## config.mk

```make
export PLATFORM = ihp-sg13g2
export DESIGN_NAME = avg_window_engine
export DESIGN_NICKNAME = d
export VERILOG_FILES = /design/src/rtl/avg_window_engine.sv
export SDC_FILE = /design/constraint.sdc
export NUM_CORES = 1
export LEC_CHECK = 0
export BUFFER_PORTS_ARGS = -buffer_cell sg13g2_buf_2
export CORE_MARGIN = 25
export CORE_UTILIZATION = 60
export DETAILED_ROUTE_END_ITERATION = 10
export PLACE_DENSITY = 0.85
export SYNTH_ARGS = -nofsm -noshare
export SYNTH_HDL_FRONTEND = slang
export SYNTH_SLANG_ARGS = --single-unit
```

## constraint.sdc

```tcl
create_clock -name clk -period 5.9 [get_ports clk]
set_clock_uncertainty 0.15 [all_clocks]
set_input_delay 0.59 -clock clk [delete_from_list [all_inputs] [get_ports clk]]
set_output_delay 0.59 -clock clk [all_outputs]
set_load 0.03 [all_outputs]
```

## src/rtl/avg_window_engine.sv

```systemverilog
// Windowed averager fed from a FIFO read port: block or sliding windows of 2^LOG2_N
// samples, optional round-half-up, ready/valid output with a one-entry skid.
module avg_window_engine #(
    parameter int WIDTH  = 8,
    parameter int LOG2_N = 2
) (
    input  logic             clk,
    input  logic             reset,
    input  logic [WIDTH-1:0] data,
    input  logic             rEmpty,
    output logic             rd_En,
    input  logic             mode,
    input  logic             round_en,
    input  logic             clr,
    output logic [WIDTH-1:0] average,
    output logic             avg_valid,
    input  logic             avg_ready
);

    localparam int N     = 1 << LOG2_N;
    localparam int SUM_W = WIDTH + LOG2_N;
    localparam logic [LOG2_N:0]  FILL_FULL = {1'b1, {LOG2_N{1'b0}}};
    localparam logic [SUM_W-1:0] ROUND_ADD = {{(SUM_W-1){1'b0}}, 1'b1} << (LOG2_N - 1);

    logic              rd_en_q, rd_en_d;
    logic              skid_valid_q, skid_valid_d;
    logic [WIDTH-1:0]  skid_q, skid_d;
    logic [SUM_W-1:0]  sum_q, sum_d;
    logic [LOG2_N:0]   fill_q, fill_d;
    logic [LOG2_N-1:0] wp_q, wp_d;
    logic [WIDTH-1:0]  ring_q [N];
    logic [WIDTH-1:0]  ring_d [N];
    logic [WIDTH-1:0]  average_q, average_d;
    logic              avg_valid_q, avg_valid_d;
    logic              mode_q, mode_d;
    logic              round_en_q, round_en_d;

    logic              stall;
    logic              proc_valid;
    logic [WIDTH-1:0]  proc_sample;
    logic [SUM_W-1:0]  sample_ext, oldest_ext, new_sum, rounded;
    logic [LOG2_N:0]   fill_next;
    logic              hit;
    logic [WIDTH-1:0]  res;

    // Only one read can be outstanding, so an empty skid always has room for it.
    always_comb begin
        stall        = avg_valid_q & ~avg_ready;
        rd_En        = ~reset & ~rEmpty & ~skid_valid_q & ~stall;
        rd_en_d      = rd_En;
        skid_valid_d = skid_valid_q;
        skid_d       = skid_q;
        if (stall && rd_en_q) begin
            skid_valid_d = 1'b1;
            skid_d       = data;
        end else if (!stall && skid_valid_q) begin
            skid_valid_d = 1'b0;
        end
        proc_valid  = ~stall & (skid_valid_q | rd_en_q);
        proc_sample = skid_valid_q ? skid_q : data;
    end

    always_comb begin
        sample_ext = {{LOG2_N{1'b0}}, proc_sample};
        oldest_ext = {{LOG2_N{1'b0}}, ring_q[wp_q]};
        new_sum    = '0;
        fill_next  = '0;
        hit        = 1'b0;
        if (mode_q) begin
            new_sum   = sum_q + sample_ext - oldest_ext;
            fill_next = (fill_q == FILL_FULL) ? FILL_FULL : fill_q + 1'b1;
            hit       = (fill_next == FILL_FULL);
        end else begin
            new_sum   = (fill_q == '0) ? sample_ext : sum_q + sample_ext;
            fill_next = fill_q + 1'b1;
            if (fill_next == FILL_FULL) begin
                hit       = 1'b1;
                fill_next = '0;
            end
        end
        rounded = new_sum + (round_en_q ? ROUND_ADD : '0);
        res     = rounded[SUM_W-1:LOG2_N];
    end

    // A sample processed in a clr cycle is consumed but contributes nothing.
    always_comb begin
        sum_d       = sum_q;
        fill_d      = fill_q;
        wp_d        = wp_q;
        ring_d      = ring_q;
        mode_d      = mode_q;
        round_en_d  = round_en_q;
        average_d   = average_q;
        avg_valid_d = avg_valid_q;
        if (clr) begin
            sum_d      = '0;
            fill_d     = '0;
            wp_d       = '0;
            ring_d     = '{default: '0};
            mode_d     = mode;
            round_en_d = round_en;
        end else if (proc_valid) begin
            sum_d  = new_sum;
            fill_d = fill_next;
            if (mode_q) begin
                ring_d[wp_q] = proc_sample;
                wp_d         = wp_q + 1'b1;
            end
        end
        if (!clr && proc_valid && hit) begin
            average_d   = res;
            avg_valid_d = 1'b1;
        end else if (avg_valid_q && avg_ready) begin
            avg_valid_d = 1'b0;
        end
    end

    always_ff @(posedge clk) begin
        if (reset) begin
            rd_en_q      <= 1'b0;
            skid_valid_q <= 1'b0;
            skid_q       <= '0;
            sum_q        <= '0;
            fill_q       <= '0;
            wp_q         <= '0;
            ring_q       <= '{default: '0};
            average_q    <= '0;
            avg_valid_q  <= 1'b0;
            mode_q       <= mode;
            round_en_q   <= round_en;
        end else begin
            rd_en_q      <= rd_en_d;
            skid_valid_q <= skid_valid_d;
            skid_q       <= skid_d;
            sum_q        <= sum_d;
            fill_q       <= fill_d;
            wp_q         <= wp_d;
            ring_q       <= ring_d;
            average_q    <= average_d;
            avg_valid_q  <= avg_valid_d;
            mode_q       <= mode_d;
            round_en_q   <= round_en_d;
        end
    end

    assign average   = average_q;
    assign avg_valid = avg_valid_q;

endmodule
```

# [Word-level counts from Yosys, hierarchy flattened]
# Index checks and enable logic that the tools add are counted.
[op_classes] muxes=23 n_reduce_logical=14 eq_ne=3 magnitude_cmp=2 n_bitwise=12 n_addsub=5
[ops] op="$bwmux W32" n=1
[ops] op="$mux W8" n=4
[ops] op="$mux W10" n=2
[ops] op="$bmux W8 S2" n=1
[ops] op="$demux W8 S2" n=1
[ops] op="$add A10 B2 Y10" n=1
[ops] op="$add A10 B8 Y10" n=1
[ops] op="$mux W1" n=10
[ops] op="$sub A10 B8 Y10" n=1
[ops] op="$eq A3 B3 Y1 const B" n=3
[ops] op="$mux W3" n=3
[ops] op="$logic_and A1 B1 Y1" n=6
[ops] op="$reduce_bool A2 Y1" n=3
[ops] op="$and A1 B1 Y1" n=5
[ops] op="$not A1 Y1" n=5
[ops] op="$add A3 B1 Y3 const B" n=1
[ops] op="$ge A3 B3 Y1 const B" n=1
[ops] op="$logic_not A3 Y1" n=1
[ops] op="$lt A3 B1 Y1 const B" n=1
[ops] op="$not A2 Y3" n=1
[ops] op="$add A2 B1 Y2 const B" n=1
[ops] op="$logic_not A1 Y1" n=2
[ops] op="$mux W2" n=1
[ops] op="$reduce_and A2 Y1" n=1
[ops] op="2 further kinds" n=2
[word_totals] regBits=68 output_inout_bits=10 inputBits=15

# [Depth between registers and ports, before layout]
# Gate-level depths: netlist of the first run.
[logic_depth] ltp_word=7 mapped_depth=17

# [Worst setup path before layout of the first run]
# OpenSTA, ideal clock, no wires.
[synth_path] path_type="input to register" from="input port data[3]" to="register average_q[7], in the netlist average[7]" t_arrival_ns=2.548 path_slack_ns=3.076 n_path_buf=3 cell_stages=16 setup_time_ns=0.127 path_cell_list="mux2_1 buf_4 nor2_1 o21ai_1 a221oi_1 buf_2 and4_1 a221oi_1 a221oi_1 buf_4 nor4_1 nor4_2 mux2_1 a221oi_1 xnor2_1 a21oi_1"
[synth_via] elab_chain_cells=5
[synth_rtl] item="start: declaration" line_no="9" text="input logic [WIDTH-1:0] data,"
[synth_rtl] item="$mux W8 *" line_no="60" text="proc_sample = skid_valid_q ? skid_q : data;"
[synth_rtl] item="$add A10 B8 Y10" line_no="70, 74"
[synth_rtl] item="$sub A10 B8 Y10 / $mux W10 (equally long branches)" line_no="70, 74"
[synth_rtl] item="$mux W10 *" line_no="69" text="if (mode_q) begin"
[synth_rtl] item="$add A10 B2 Y10 *" line_no="81" text="rounded = new_sum + (round_en_q ? ROUND_ADD : '0);"
[synth_rtl] item="end signal: assignment" line_no="139" text="average_q <= average_d;"
[synth_rtl] item="end: declaration" line_no="33" text="logic [WIDTH-1:0] average_q, average_d;"
# Every way passes the cells marked *; elsewhere a longest branch is shown, timed or not.
# A chain may end at the register's enable or synchronous reset.

# [Worst setup path in the final report of the first run]
[layout_path] from="register skid_valid_q" to="register average_q[7], in the netlist average[7]"
[layout_via] elab_chain_cells=5
[layout_rtl] item="start: declaration" line_no="26" text="logic skid_valid_q, skid_valid_d;"
[layout_rtl] item="start signal: assignment" line_no="133" text="skid_valid_q <= skid_valid_d;"
[layout_rtl] item="$mux W8" line_no="60"
[layout_rtl] item="$add A10 B8 Y10" line_no="70, 74"
[layout_rtl] item="$sub A10 B8 Y10 / $mux W10 (equally long branches)" line_no="70, 74"
[layout_rtl] item="$mux W10" line_no="69"
[layout_rtl] item="$add A10 B2 Y10" line_no="81"
# Several ways; a longest one is shown, not always the timed one.

==> impl_metrics.ini, run 1 <==
[detailed_routing]
detailroute.wirelength.metal4_mm = 1.16
wl_per_cell_um = 23.4
finalWirelength_mm = 16.9
length_of_routed_wiring_on_metal2_mm = 8.93
viasPerCell = 6.43
drcViolationCount = 0
num_vias = 4656
initialDrtViolationCount = 399
detailedRoute.firstPassIterationCount = 5
detail-route-antenna-nets = 0
dr_wl_metal3_mm = 6.81

[floorplan]
coreArea_um2 = 14100
rows = 31
floorplan.die_area_um2 = 29100
die_y_um = 171
die_outline_width_um = 171
ios = 25
floorplan.initialDensity_pct = 62.0
well_tap_count = 0

[sta]
total_negative_slack_ns = 0
drv_fanout = 1
finalCriticalPeriod_ns = 3.52
final_worst_path_period_share_pct = 59.7
maxClockFrequency_mhz = 284
setup_viol = 0
timing.final.max_slew_violations = 0
final-hold-violation-count = 0
setup_repair_after_global_routing_missed_its_margin = false
tightest_slew_ns = 0.456
relative_slew_slack_pct = 81.8

[global_route]
grt_remaining_overflow = 0
antenna_found_initial = 0
vias_in_the_first_global_route = 4403
overall_track_demand_over_capacity_in_global_routing_pct = 8.19
grt_pass1_wl_mm = 27.5
pin_count_of_the_biggest_net_entering_global_routing = 17

[placed_design]
sum_of_net_half_perimeters_after_detailed_placement_mm = 13.0
gp_congestion = 0.484
count_of_input_and_output_buffers = 24
placed_area_um2 = 9220

[final_layout]
antenna_cells_inserted = 0
design_area_um2 = 9680
area_delta_synth_final_pct = 11.0
nets = 729
layout-drive-gt1-share_pct = 6.91

[hold_path]
hold_start = average[6]
worstHoldPathType = reg -> reg

[power]
power.density_cell_area_nw_per_um2 = 112
worst_ir_drop_vdd_mv = 2.82
static-leakage-power_nw = 312
post-layout-total-power_w = 0.00108

[critical_path]
timing.critical_path.arrival_ns = 3.58
timing.critical_path.from = skid_valid_q
worst_ep_required_time_ns = 5.96
worst-path-max-fanout = 8
timing_worst_setup_path_type = reg -> reg
crit-reg2reg-launch = skid_valid_q
worst_setup_path_start_kind = register
endpoint_kind = register

[clock_tree]
cts_repair_resize_count = 0
path_clk_slew_ns = 0.03
cts_hold_repair.buffers = 0
tritoncts_num_sinks = 68
cts_buffers = 17
cts_tree = done
cts-htree-levels = 4
cts_post_setup_buffers_inserted = 0
cts_root_buffer = sg13g2_buf_4
ctsLongestPathBuffers = 2
clock_latency_ns = 0.34

[flow_run]
timing.max_cap.violations = 0

[outcome]
failing_checks = max-fanout violations
run_status = finished, violations left

[synth]
synth.ff_latch_count = 68
synthesis.area_um2 = 8720
synth.lib_cells_used.distinct = 37
postSynthCellCount = 620
synth.yosys.seq_area_share_pct = 38.2
total_number_of_yosys_warnings = 1
post_synth.cell_area_avg_um2 = 14.1
state kept, by name, indices dropped and copies added (netlist names):
| name | count |
|---|---|
| average | 8 |
| avg_valid | 1 |
| wp_q | 2 |
| skid_valid_q | 1 |
| fill_q | 3 |
| sum_q | 10 |
| ring_q | 32 |
| skid_q | 8 |
| round_en_q | 1 |
| mode_q | 1 |
| rd_en_q | 1 |
stage by stage:
step | cells | worst slack [ns] | utilization, % | hold slack, ns
3_5_place_dp | 695 | 2.46 | 65.6 | 0.133
5_1_grt | 724 | 2.04 | 68.9 | 0.163
4_1_cts | 724 | 2.44 | 68.9 | 0.142
6_report | 724 | 2.38 | 68.9 | 0.139
2_1_floorplan | 687 | 3.08 | - | 0.127
3_3_place_gp | 695 | 2.60 | 65.6 | 0.129
final cells by class:
class                           count  area, um^2
Fill cell                         723        4380
Sequential cell                    68        3330
Inverter                           13        70.8
Clock buffer                       17         392
Tie cell                           68         494
Timing Repair Buffer               62         494
Multi-Input combinational cell    484        4840
Clock inverter                     12        65.3
path summary, 6_finish.rpt:
| check | end | slack (ns) | cells after the start |
|---|---|---|---|
| worst min-delay path | average[6] | 0.14 | 2 |
| worst max register to register | average[7] | 2.38 | 17 |
| worst max-delay path | average[7] | 2.38 | 17 |
| worst min register to register | average[6] | 0.14 | 2 |
cell usage in the layout, fill, tap and decap left out, types with 3 or more instances in the layout:
cell type / instances
sg13g2_nor4_1: 11
sg13g2_buf_2: 24
sg13g2_nand3_1: 18
sg13g2_and3_1: 8
sg13g2_nor3_1: 47
sg13g2_or2_1: 12
sg13g2_and4_1: 7
sg13g2_nor2b_1: 11
sg13g2_nand2b_1: 10
sg13g2_nand3b_1: 7
sg13g2_buf_8: 16
sg13g2_xnor2_1: 21
sg13g2_and2_1: 10
sg13g2_a21o_1: 16
sg13g2_dfrbpq_1: 68
sg13g2_mux2_1: 11
sg13g2_a21oi_2: 3
sg13g2_tiehi: 68
sg13g2_xor2_1: 3
sg13g2_buf_1: 38
sg13g2_inv_1: 25
sg13g2_a221oi_1: 12
sg13g2_nand2_1: 64
sg13g2_o21ai_1: 25
sg13g2_a21oi_1: 55
sg13g2_mux4_1: 7
sg13g2_nor2_1: 109
sg13g2_nand4_1: 6
logic make-up after synthesis:
logic type             Yosys count  share of synthesized area (%)
AND/OR/NAND/NOR                327                           32.2
AO/OA/AOI/OAI                  113                           13.4
flip-flops                      68                           38.2
buffers and inverters           67                           6.28
XOR/XNOR                        24                           3.99
multiplexers                    20                           5.80
other                            1                         0.0832
cell usage after synthesis:
| library cell | n | area, um^2 |
|---|---|---|
| sg13g2_dfrbpq_1 | 68 | 3330 |
| sg13g2_or2_1 | 12 | 109 |
| sg13g2_mux4_1 | 7 | 267 |
| sg13g2_or4_1 | 1 | 14.5 |
| sg13g2_mux2_1 | 11 | 200 |
| sg13g2_and4_1 | 7 | 102 |
| sg13g2_a221oi_1 | 12 | 174 |
| sg13g2_xnor2_1 | 21 | 305 |
| sg13g2_tiehi | 1 | 7.26 |
| sg13g2_xor2_1 | 3 | 43.5 |
| sg13g2_o21ai_1 | 25 | 227 |
| sg13g2_nand4_1 | 6 | 65.3 |
| sg13g2_and3_1 | 8 | 102 |
| sg13g2_nor2_1 | 109 | 791 |
| sg13g2_a22oi_1 | 2 | 21.7 |
| sg13g2_nand3b_1 | 7 | 88.9 |
| sg13g2_buf_4 | 6 | 87.1 |
| sg13g2_a21oi_2 | 3 | 43.5 |
| sg13g2_nand2b_1 | 10 | 90.7 |
| sg13g2_nor4_2 | 1 | 21.8 |
| sg13g2_and2_2 | 1 | 10.9 |
| sg13g2_or3_1 | 2 | 25.4 |
| sg13g2_a21o_1 | 16 | 203 |
| sg13g2_mux2_2 | 2 | 39.9 |
| sg13g2_buf_8 | 2 | 47.2 |
| sg13g2_a21oi_1 | 55 | 499 |
| sg13g2_buf_1 | 41 | 298 |
| sg13g2_nor2b_1 | 11 | 99.8 |
| sg13g2_nand2_1 | 64 | 464 |
| sg13g2_inv_1 | 13 | 70.8 |
| sg13g2_and2_1 | 10 | 90.7 |
| sg13g2_nor3_2 | 1 | 16.3 |
| sg13g2_nand2_2 | 1 | 10.9 |
| sg13g2_buf_2 | 5 | 45.4 |
| sg13g2_nor4_1 | 11 | 120 |
| sg13g2_nor3_1 | 47 | 426 |
| sg13g2_nand3_1 | 18 | 163 |
where the power goes:
part | total [W] | switching, W | internal, W
clock | 0.000351 | 0.000140 | 0.000210
sequential | 0.000632 | 0.00000307 | 0.000629
combinational | 0.0000989 | 0.0000628 | 0.0000360
critical path, cell delays in order (launching register included):
cell and delay [ns]:
sg13g2_dfrbpq_1 0.20, sg13g2_buf_1 0.18, sg13g2_buf_1 0.23, sg13g2_mux2_1 0.26, sg13g2_buf_1 0.16, sg13g2_nor2_1 0.11, sg13g2_o21ai_1 0.08, sg13g2_a221oi_1 0.26
sg13g2_buf_1 0.21, sg13g2_and4_1 0.24, sg13g2_a221oi_1 0.06, sg13g2_a221oi_1 0.31, sg13g2_nor4_1 0.13, sg13g2_nor4_2 0.22, sg13g2_mux2_1 0.22, sg13g2_a221oi_1 0.17
sg13g2_xnor2_1 0.13, sg13g2_a21oi_1 0.07
metal layers:
| layer | share of wire (%) | track usage (%) |
|---|---|---|
| Metal2 | 53 | 21.9 |
| Metal3 | 40 | 11.8 |
| Metal4 | 6.8 | 0.249 |
| Metal5 | 0.19 | 0 |
(Power assumes the default switching activity.)
==> run 2: changes to the inputs <==
--- a/config.mk
+++ b/config.mk
@@ -7,9 +7,9 @@
 export LEC_CHECK = 0
 export BUFFER_PORTS_ARGS = -buffer_cell sg13g2_buf_2
 export CORE_MARGIN = 25
-export CORE_UTILIZATION = 60
+export CORE_UTILIZATION = 56
 export DETAILED_ROUTE_END_ITERATION = 10
-export PLACE_DENSITY = 0.85
+export PLACE_DENSITY = 0.83
 export SYNTH_ARGS = -nofsm -noshare
 export SYNTH_HDL_FRONTEND = slang
 export SYNTH_SLANG_ARGS = --single-unit
==> constraint.sdc (replaced) <==
create_clock -name clk -period 3.2 [get_ports clk]
set_clock_uncertainty 0.15 [all_clocks]
set_input_delay 0.32 -clock clk [delete_from_list [all_inputs] [get_ports clk]]
set_output_delay 0.32 -clock clk [all_outputs]
set_load 0.03 [all_outputs]
==> run 2 against run 1 <==
Net effect: the run still ends with max-fanout violations unresolved; first-iteration DRC count down 13%; critical path depth up 2; clock power up 83%; critical path type is now in -> reg.
==> impl_metrics.ini, run 2 (synthesis gave the netlist of run 1 again) <==
[final_layout]
finalNonFillerCells = 752
layout_commonest_cell = sg13g2_nor2_1
layout.cells.most_common_list = 109 x sg13g2_nor2_1, 68 x sg13g2_tiehi, 67 x sg13g2_dfrbpq_1
nets = 757
area_delta_synth_final_pct = 14.6
top_regs = ring_q (32), sum_q (10)
area_of_combinational_cells_with_multiple_inputs_um2 = 4850
regMostFlops = ring_q
antenna_cells_inserted = 0
largest_reg_flops = 32
final-seq-area_um2 = 3330
layout-drive-gt1-share_pct = 8.38
n_fill_cell = 726

[global_route]
antenna_found_initial = 0
globalRoutemetal3Util_pct = 11.2
overall_track_demand_over_capacity_in_global_routing_pct = 7.61
grt_remaining_overflow = 0
vias_in_the_first_global_route = 4451
top_usage_layer = Metal2
grt_pass1_wl_mm = 27.5
pin_count_of_the_biggest_net_entering_global_routing = 17
use_metal2_pct = 20.0
metal4_usage_pct = 0.276

[detailed_routing]
viasPerCell = 6.28
initialDrtViolationCount = 348
detailedRoute.firstPassIterationCount = 5
finalWirelength_mm = 17.1
detail-route-antenna-nets = 0
wl_per_cell_um = 22.8
drcViolationCount = 0
num_vias = 4722

[floorplan]
die_outline_width_um = 175
floorplan.initialDensity_pct = 58.0
die_y_um = 175
well_tap_count = 0
rows = 32
ios = 25
floorplan.die_area_um2 = 30600
coreArea_um2 = 15000

[clock_tree]
path_clk_slew_ns = 0.03
clock_latency_ns = 0.34
ctsLongestPathBuffers = 2
cts_root_buffer = sg13g2_buf_4
cts_tree = done
cts_buffers = 17
cts-htree-levels = 4
tritoncts_num_sinks = 68

[critical_path]
ff2ff_setup_slack_ns = 0.21
worst_r2r_endpoint = average[7]
timing.critical_path.from = data[2]
worst_setup_path_start_kind = input pin
cp_slowest_cell = sg13g2_dlygate4sd3_1
critical_path.most_common_cell = sg13g2_a221oi_1
timing.critical_path.arrival_ns = 3.09
endpoint_kind = register
timing.critical_path.depth = 19
setup.worst_path.end = average[6]
top_family_by_delay_on_critical_path = compound AO/OA/AOI/OAI gates
timing_worst_setup_path_type = in -> reg
count_of_buffer_and_inverter_cells_on_the_critical_path = 6
cp_slowest_stage_delay_ns = 0.36
worst_ep_required_time_ns = 3.26
reg2regPathDepth = 14
crit_path_cell_trace = dlygate4sd3_1 > buf_2 > mux2_2 > buf_4 > nand2_2 > o21ai_1 > a221oi_1 > buf_2 > buf_2 > nand2_1 > a221oi_1 > a221oi_1 > or2_1 > a221oi_1 > nand3_1 > buf_1 > nor2b_1 > xnor2_1 > o21ai_1
worst-path-max-fanout = 7
crit-reg2reg-launch = wp_q[0]

[sta]
relative_slew_slack_pct = 79.0
final_worst_path_period_share_pct = 94.5
maxClockFrequency_mhz = 331
total_negative_slack_ns = 0
tightest_slew_ns = 0.526
drv_fanout = 1
final-hold-violation-count = 0
finalCriticalPeriod_ns = 3.02
timing.final.max_slew_violations = 0
setup_viol = 0

[outcome]
failing_checks = max-fanout violations
run_status = finished, violations left

[placed_design]
gp_congestion = 0.471
count_of_input_and_output_buffers = 24
sum_of_net_half_perimeters_after_detailed_placement_mm = 13.0
placed_cells = 699

[power]
static-leakage-power_nw = 371
power.density_cell_area_nw_per_um2 = 200
worst_ir_drop_vdd_mv = 5.22

[hold_path]
worstHoldPathType = in -> reg

[flow_run]
timing.max_cap.violations = 0
-- run 2: changes by cell type in the layout (fill, tap and decap cells not counted), sizes merged --
cell         before  now
buf              79   99
dlygate4sd3       0    8
-- run 2: tightest hold or removal path, delay by kind of cell --
family	cells	cell delay (ns)
and+or+nand+nor	1	0.04
AOI/OAI and AO/OA	1	0.05
buffers and inverters	1	0.07
-- run 2: final cells by class --
cell class | count | share of cell area, %
multi-input cells | 484 | 48.5
flip-flops and latches | 68 | 33.4
repair buffers | 90 | 7.88
tie cells | 68 | 4.94
clock buffers | 17 | 3.92
inverters | 13 | 0.708
clock inverters | 12 | 0.654
-- run 2: power by group --
group          internal [W]  switching (W)
clock network      0.000388       0.000255
logic             0.0000763       0.000116
registers           0.00116     0.00000585
-- run 2: per-stage QoR --
step / worst slack (ns) / area (um^2) / hold WS (ns) / total power, W / util (%)
after floorplan: 0.588 / 9210 / 0.127 / 0.00131 / -
after global placement: 0.229 / 9260 / 0.132 / 0.00135 / 61.6
after detailed placement: 0.113 / 9260 / 0.134 / 0.00135 / 61.6
after CTS: 0.0957 / 9800 / 0.00359 / 0.00200 / 65.1
after global routing: -0.0288 / 9990 / 0.00473 / 0.00207 / 66.5
final: 0.177 / 9990 / 0.0307 / 0.00200 / 66.5
-- run 2: how the worst min path moves through the flow --
stage                       to  startpoint  slack, ns  cells after the start
CTS                  skid_q[1]     data[1]      0.004                      3
detailed placement  average[6]  average[6]       0.13                      2
global placement    average[5]  average[5]       0.13                      2
global route         skid_q[4]     data[4]      0.005                      3
finish               skid_q[4]     data[4]       0.03                      3
floorplan           ring_q[20]  ring_q[20]       0.13                      2
-- run 2: per-layer routing --
| metal | routed length (um) | vias up | share of wire, % |
|---|---|---|---|
| Metal5 | 12 | - | 0.070 |
| Metal3 | 6970 | 224 | 41 |
| Metal1 | - | 2384 | - |
| Metal2 | 8940 | 2110 | 52 |
| Metal4 | 1200 | 4 | 7.0 |
-- run 2: what timing repair did --
item                       in CTS  in global routing
resized for setup               0                 10
hold buffers                    5                  3
setup buffers                   0                 16
hold endpoints to repair        5                  3
setup endpoints to repair       0                  3
==> run 3: changes to the inputs <==
--- a/config.mk
+++ b/config.mk
@@ -9,6 +9,7 @@
 export CORE_MARGIN = 25
 export CORE_UTILIZATION = 56
 export DETAILED_ROUTE_END_ITERATION = 10
+export MAX_ROUTING_LAYER = Metal4
 export PLACE_DENSITY = 0.83
 export SYNTH_ARGS = -nofsm -noshare
 export SYNTH_HDL_FRONTEND = slang
==> run 3 against run 2 <==
Net effect: the flow still finishes with violations (max-fanout violations); non-clock buffer count is the same; critical path type unchanged; critical path depth stayed put; final cell count stayed put; register-to-register slack is essentially flat; combinational power about the same; design area unchanged; highest routed layer is now Metal4; worst hold slack gained 0.0021 ns; critical endpoint unchanged; total power fell by 0.14%; global-route usage grew 2.9 points; sequential power barely moved.
==> impl_metrics.ini, run 3 (synthesis gave the netlist of run 1 again) <==
[critical_path]
timing.critical_path.arrival_ns = 3.10
worst_ep_required_time_ns = 3.26
timing.critical_path.from = data[2]
reg2regPathDepth = 14
crit-reg2reg-launch = wp_q[0]
worst-path-max-fanout = 7
worst_setup_path_start_kind = input pin
worst_r2r_endpoint = average[6]
timing_worst_setup_path_type = in -> reg
endpoint_kind = register
ff2ff_setup_slack_ns = 0.22

[clock_tree]
cts_buffers = 17
path_clk_slew_ns = 0.03
cts_tree = done
cts-htree-levels = 4
ctsLongestPathBuffers = 2
cts_root_buffer = sg13g2_buf_4
clock_latency_ns = 0.34
tritoncts_num_sinks = 68

[final_layout]
largest_reg_flops = 32
nets = 757
top_regs = ring_q (32), sum_q (10)
regMostFlops = ring_q
layout-drive-gt1-share_pct = 8.38
n_fill_cell = 726
antenna_cells_inserted = 0
finalNonFillerCells = 752
layout.cells.most_common_list = 109 x sg13g2_nor2_1, 68 x sg13g2_tiehi, 67 x sg13g2_dfrbpq_1
area_delta_synth_final_pct = 14.6
layout_commonest_cell = sg13g2_nor2_1
design_area_um2 = 9990

[sta]
maxClockFrequency_mhz = 329
tightest_slew_ns = 0.516
timing.final.max_slew_violations = 0
final_worst_path_period_share_pct = 95.1
drv_fanout = 1
total_negative_slack_ns = 0
setup_viol = 0
relative_slew_slack_pct = 79.4
finalCriticalPeriod_ns = 3.04
final-hold-violation-count = 0
final.hold.worst_slack_ns = 0.0328

[power]
post-layout-total-power_w = 0.00200
worst_ir_drop_vdd_mv = 5.22
static-leakage-power_nw = 371
power.density_cell_area_nw_per_um2 = 200

[detailed_routing]
wl_per_cell_um = 22.8
drcViolationCount = 0
length_of_routed_wiring_on_metal2_mm = 8.90
num_vias = 4745
detailedRoute.firstPassIterationCount = 5
finalWirelength_mm = 17.1
detailroute.wirelength.metal4_mm = 1.26
initialDrtViolationCount = 333
viasPerCell = 6.31
detail-route-antenna-nets = 0
dr_wl_metal3_mm = 6.95

[placed_design]
sum_of_net_half_perimeters_after_detailed_placement_mm = 13.0
count_of_input_and_output_buffers = 24
gp_congestion = 0.587
placed_cells = 699
placed_area_um2 = 9260

[floorplan]
rows = 32
floorplan.die_area_um2 = 30600
die_y_um = 175
ios = 25
well_tap_count = 0
coreArea_um2 = 15000
die_outline_width_um = 175
floorplan.initialDensity_pct = 58.0

[outcome]
run_status = finished, violations left
failing_checks = max-fanout violations

[hold_path]
worstHoldPathType = in -> reg
min_path_cells = 3
timing.hold.worst_endpoint = skid_q[0]
hold_start = data[0]

[global_route]
grt_remaining_overflow = 0
antenna_found_initial = 0
overall_track_demand_over_capacity_in_global_routing_pct = 10.5
vias_in_the_first_global_route = 4484
pin_count_of_the_biggest_net_entering_global_routing = 17
grt_pass1_wl_mm = 27.5

[flow_run]
timing.max_cap.violations = 0
run 3: cell counts in the layout (fill, tap and decap cells not counted):
No cell type changed its count.
run 3: worst max-delay path, cell delays in order:
cell,delay (ns)
sg13g2_dlygate4sd3_1,0.36
sg13g2_buf_2,0.08
sg13g2_mux2_2,0.18
sg13g2_buf_4,0.12
sg13g2_nand2_2,0.06
sg13g2_o21ai_1,0.08
sg13g2_a221oi_1,0.21
sg13g2_buf_2,0.15
sg13g2_buf_2,0.10
sg13g2_nand2_1,0.07
sg13g2_a221oi_1,0.18
sg13g2_a221oi_1,0.22
sg13g2_or2_1,0.16
sg13g2_a221oi_1,0.24
sg13g2_nand3_1,0.21
sg13g2_buf_1,0.11
sg13g2_nor2b_1,0.08
sg13g2_xnor2_1,0.11
sg13g2_o21ai_1,0.07
run 3: area by class of cell:
class,count,area (um^2),area share (%)
clock inverter,12,65.3,0.654
clock buffer,17,392,3.92
tie,68,494,4.94
timing repair buffer,90,787,7.88
sequential,68,3330,33.4
inverter,13,70.8,0.708
multi-input combinational,484,4850,48.5
run 3: what timing repair did:
item                                    CTS  global route
hold buffers                              5             3
gates resized for setup                   0            10
endpoints found under the setup margin    0             3
endpoints found under the hold margin     5             3
setup buffers                             0            16
run 3: worst max-delay path by stage:
stage | to | slack (ns)
after detailed placement | average[7] | 0.11
after global routing | average[7] | -0.03
after floorplan | average[7] | 0.59
final | average[6] | 0.16
after CTS | average[7] | 0.1
after global placement | average[7] | 0.23
run 3: routing by layer:
| metal | track usage [%] | share of wire (%) | vias up |
|---|---|---|---|
| Metal5 | - | 0 | - |
| Metal4 | 0.276 | 7.4 | 0 |
| Metal3 | 11.2 | 41 | 234 |
| Metal2 | 19.9 | 52 | 2130 |
| Metal1 | - | - | 2381 |
run 3: power breakdown:
group	switching, W	internal [W]	total (W)
Combinational	0.000117	0.0000764	0.000193
Clock	0.000252	0.000388	0.000640
Sequential	0.00000587	0.00116	0.00117
run 3: per-stage QoR:
stage	utilization, %	worst slack (ns)
3_3_place_gp	61.6	0.229
4_1_cts	65.1	0.0957
2_1_floorplan	-	0.588
5_1_grt	66.5	-0.0291
3_5_place_dp	61.6	0.113
6_report	66.5	0.157
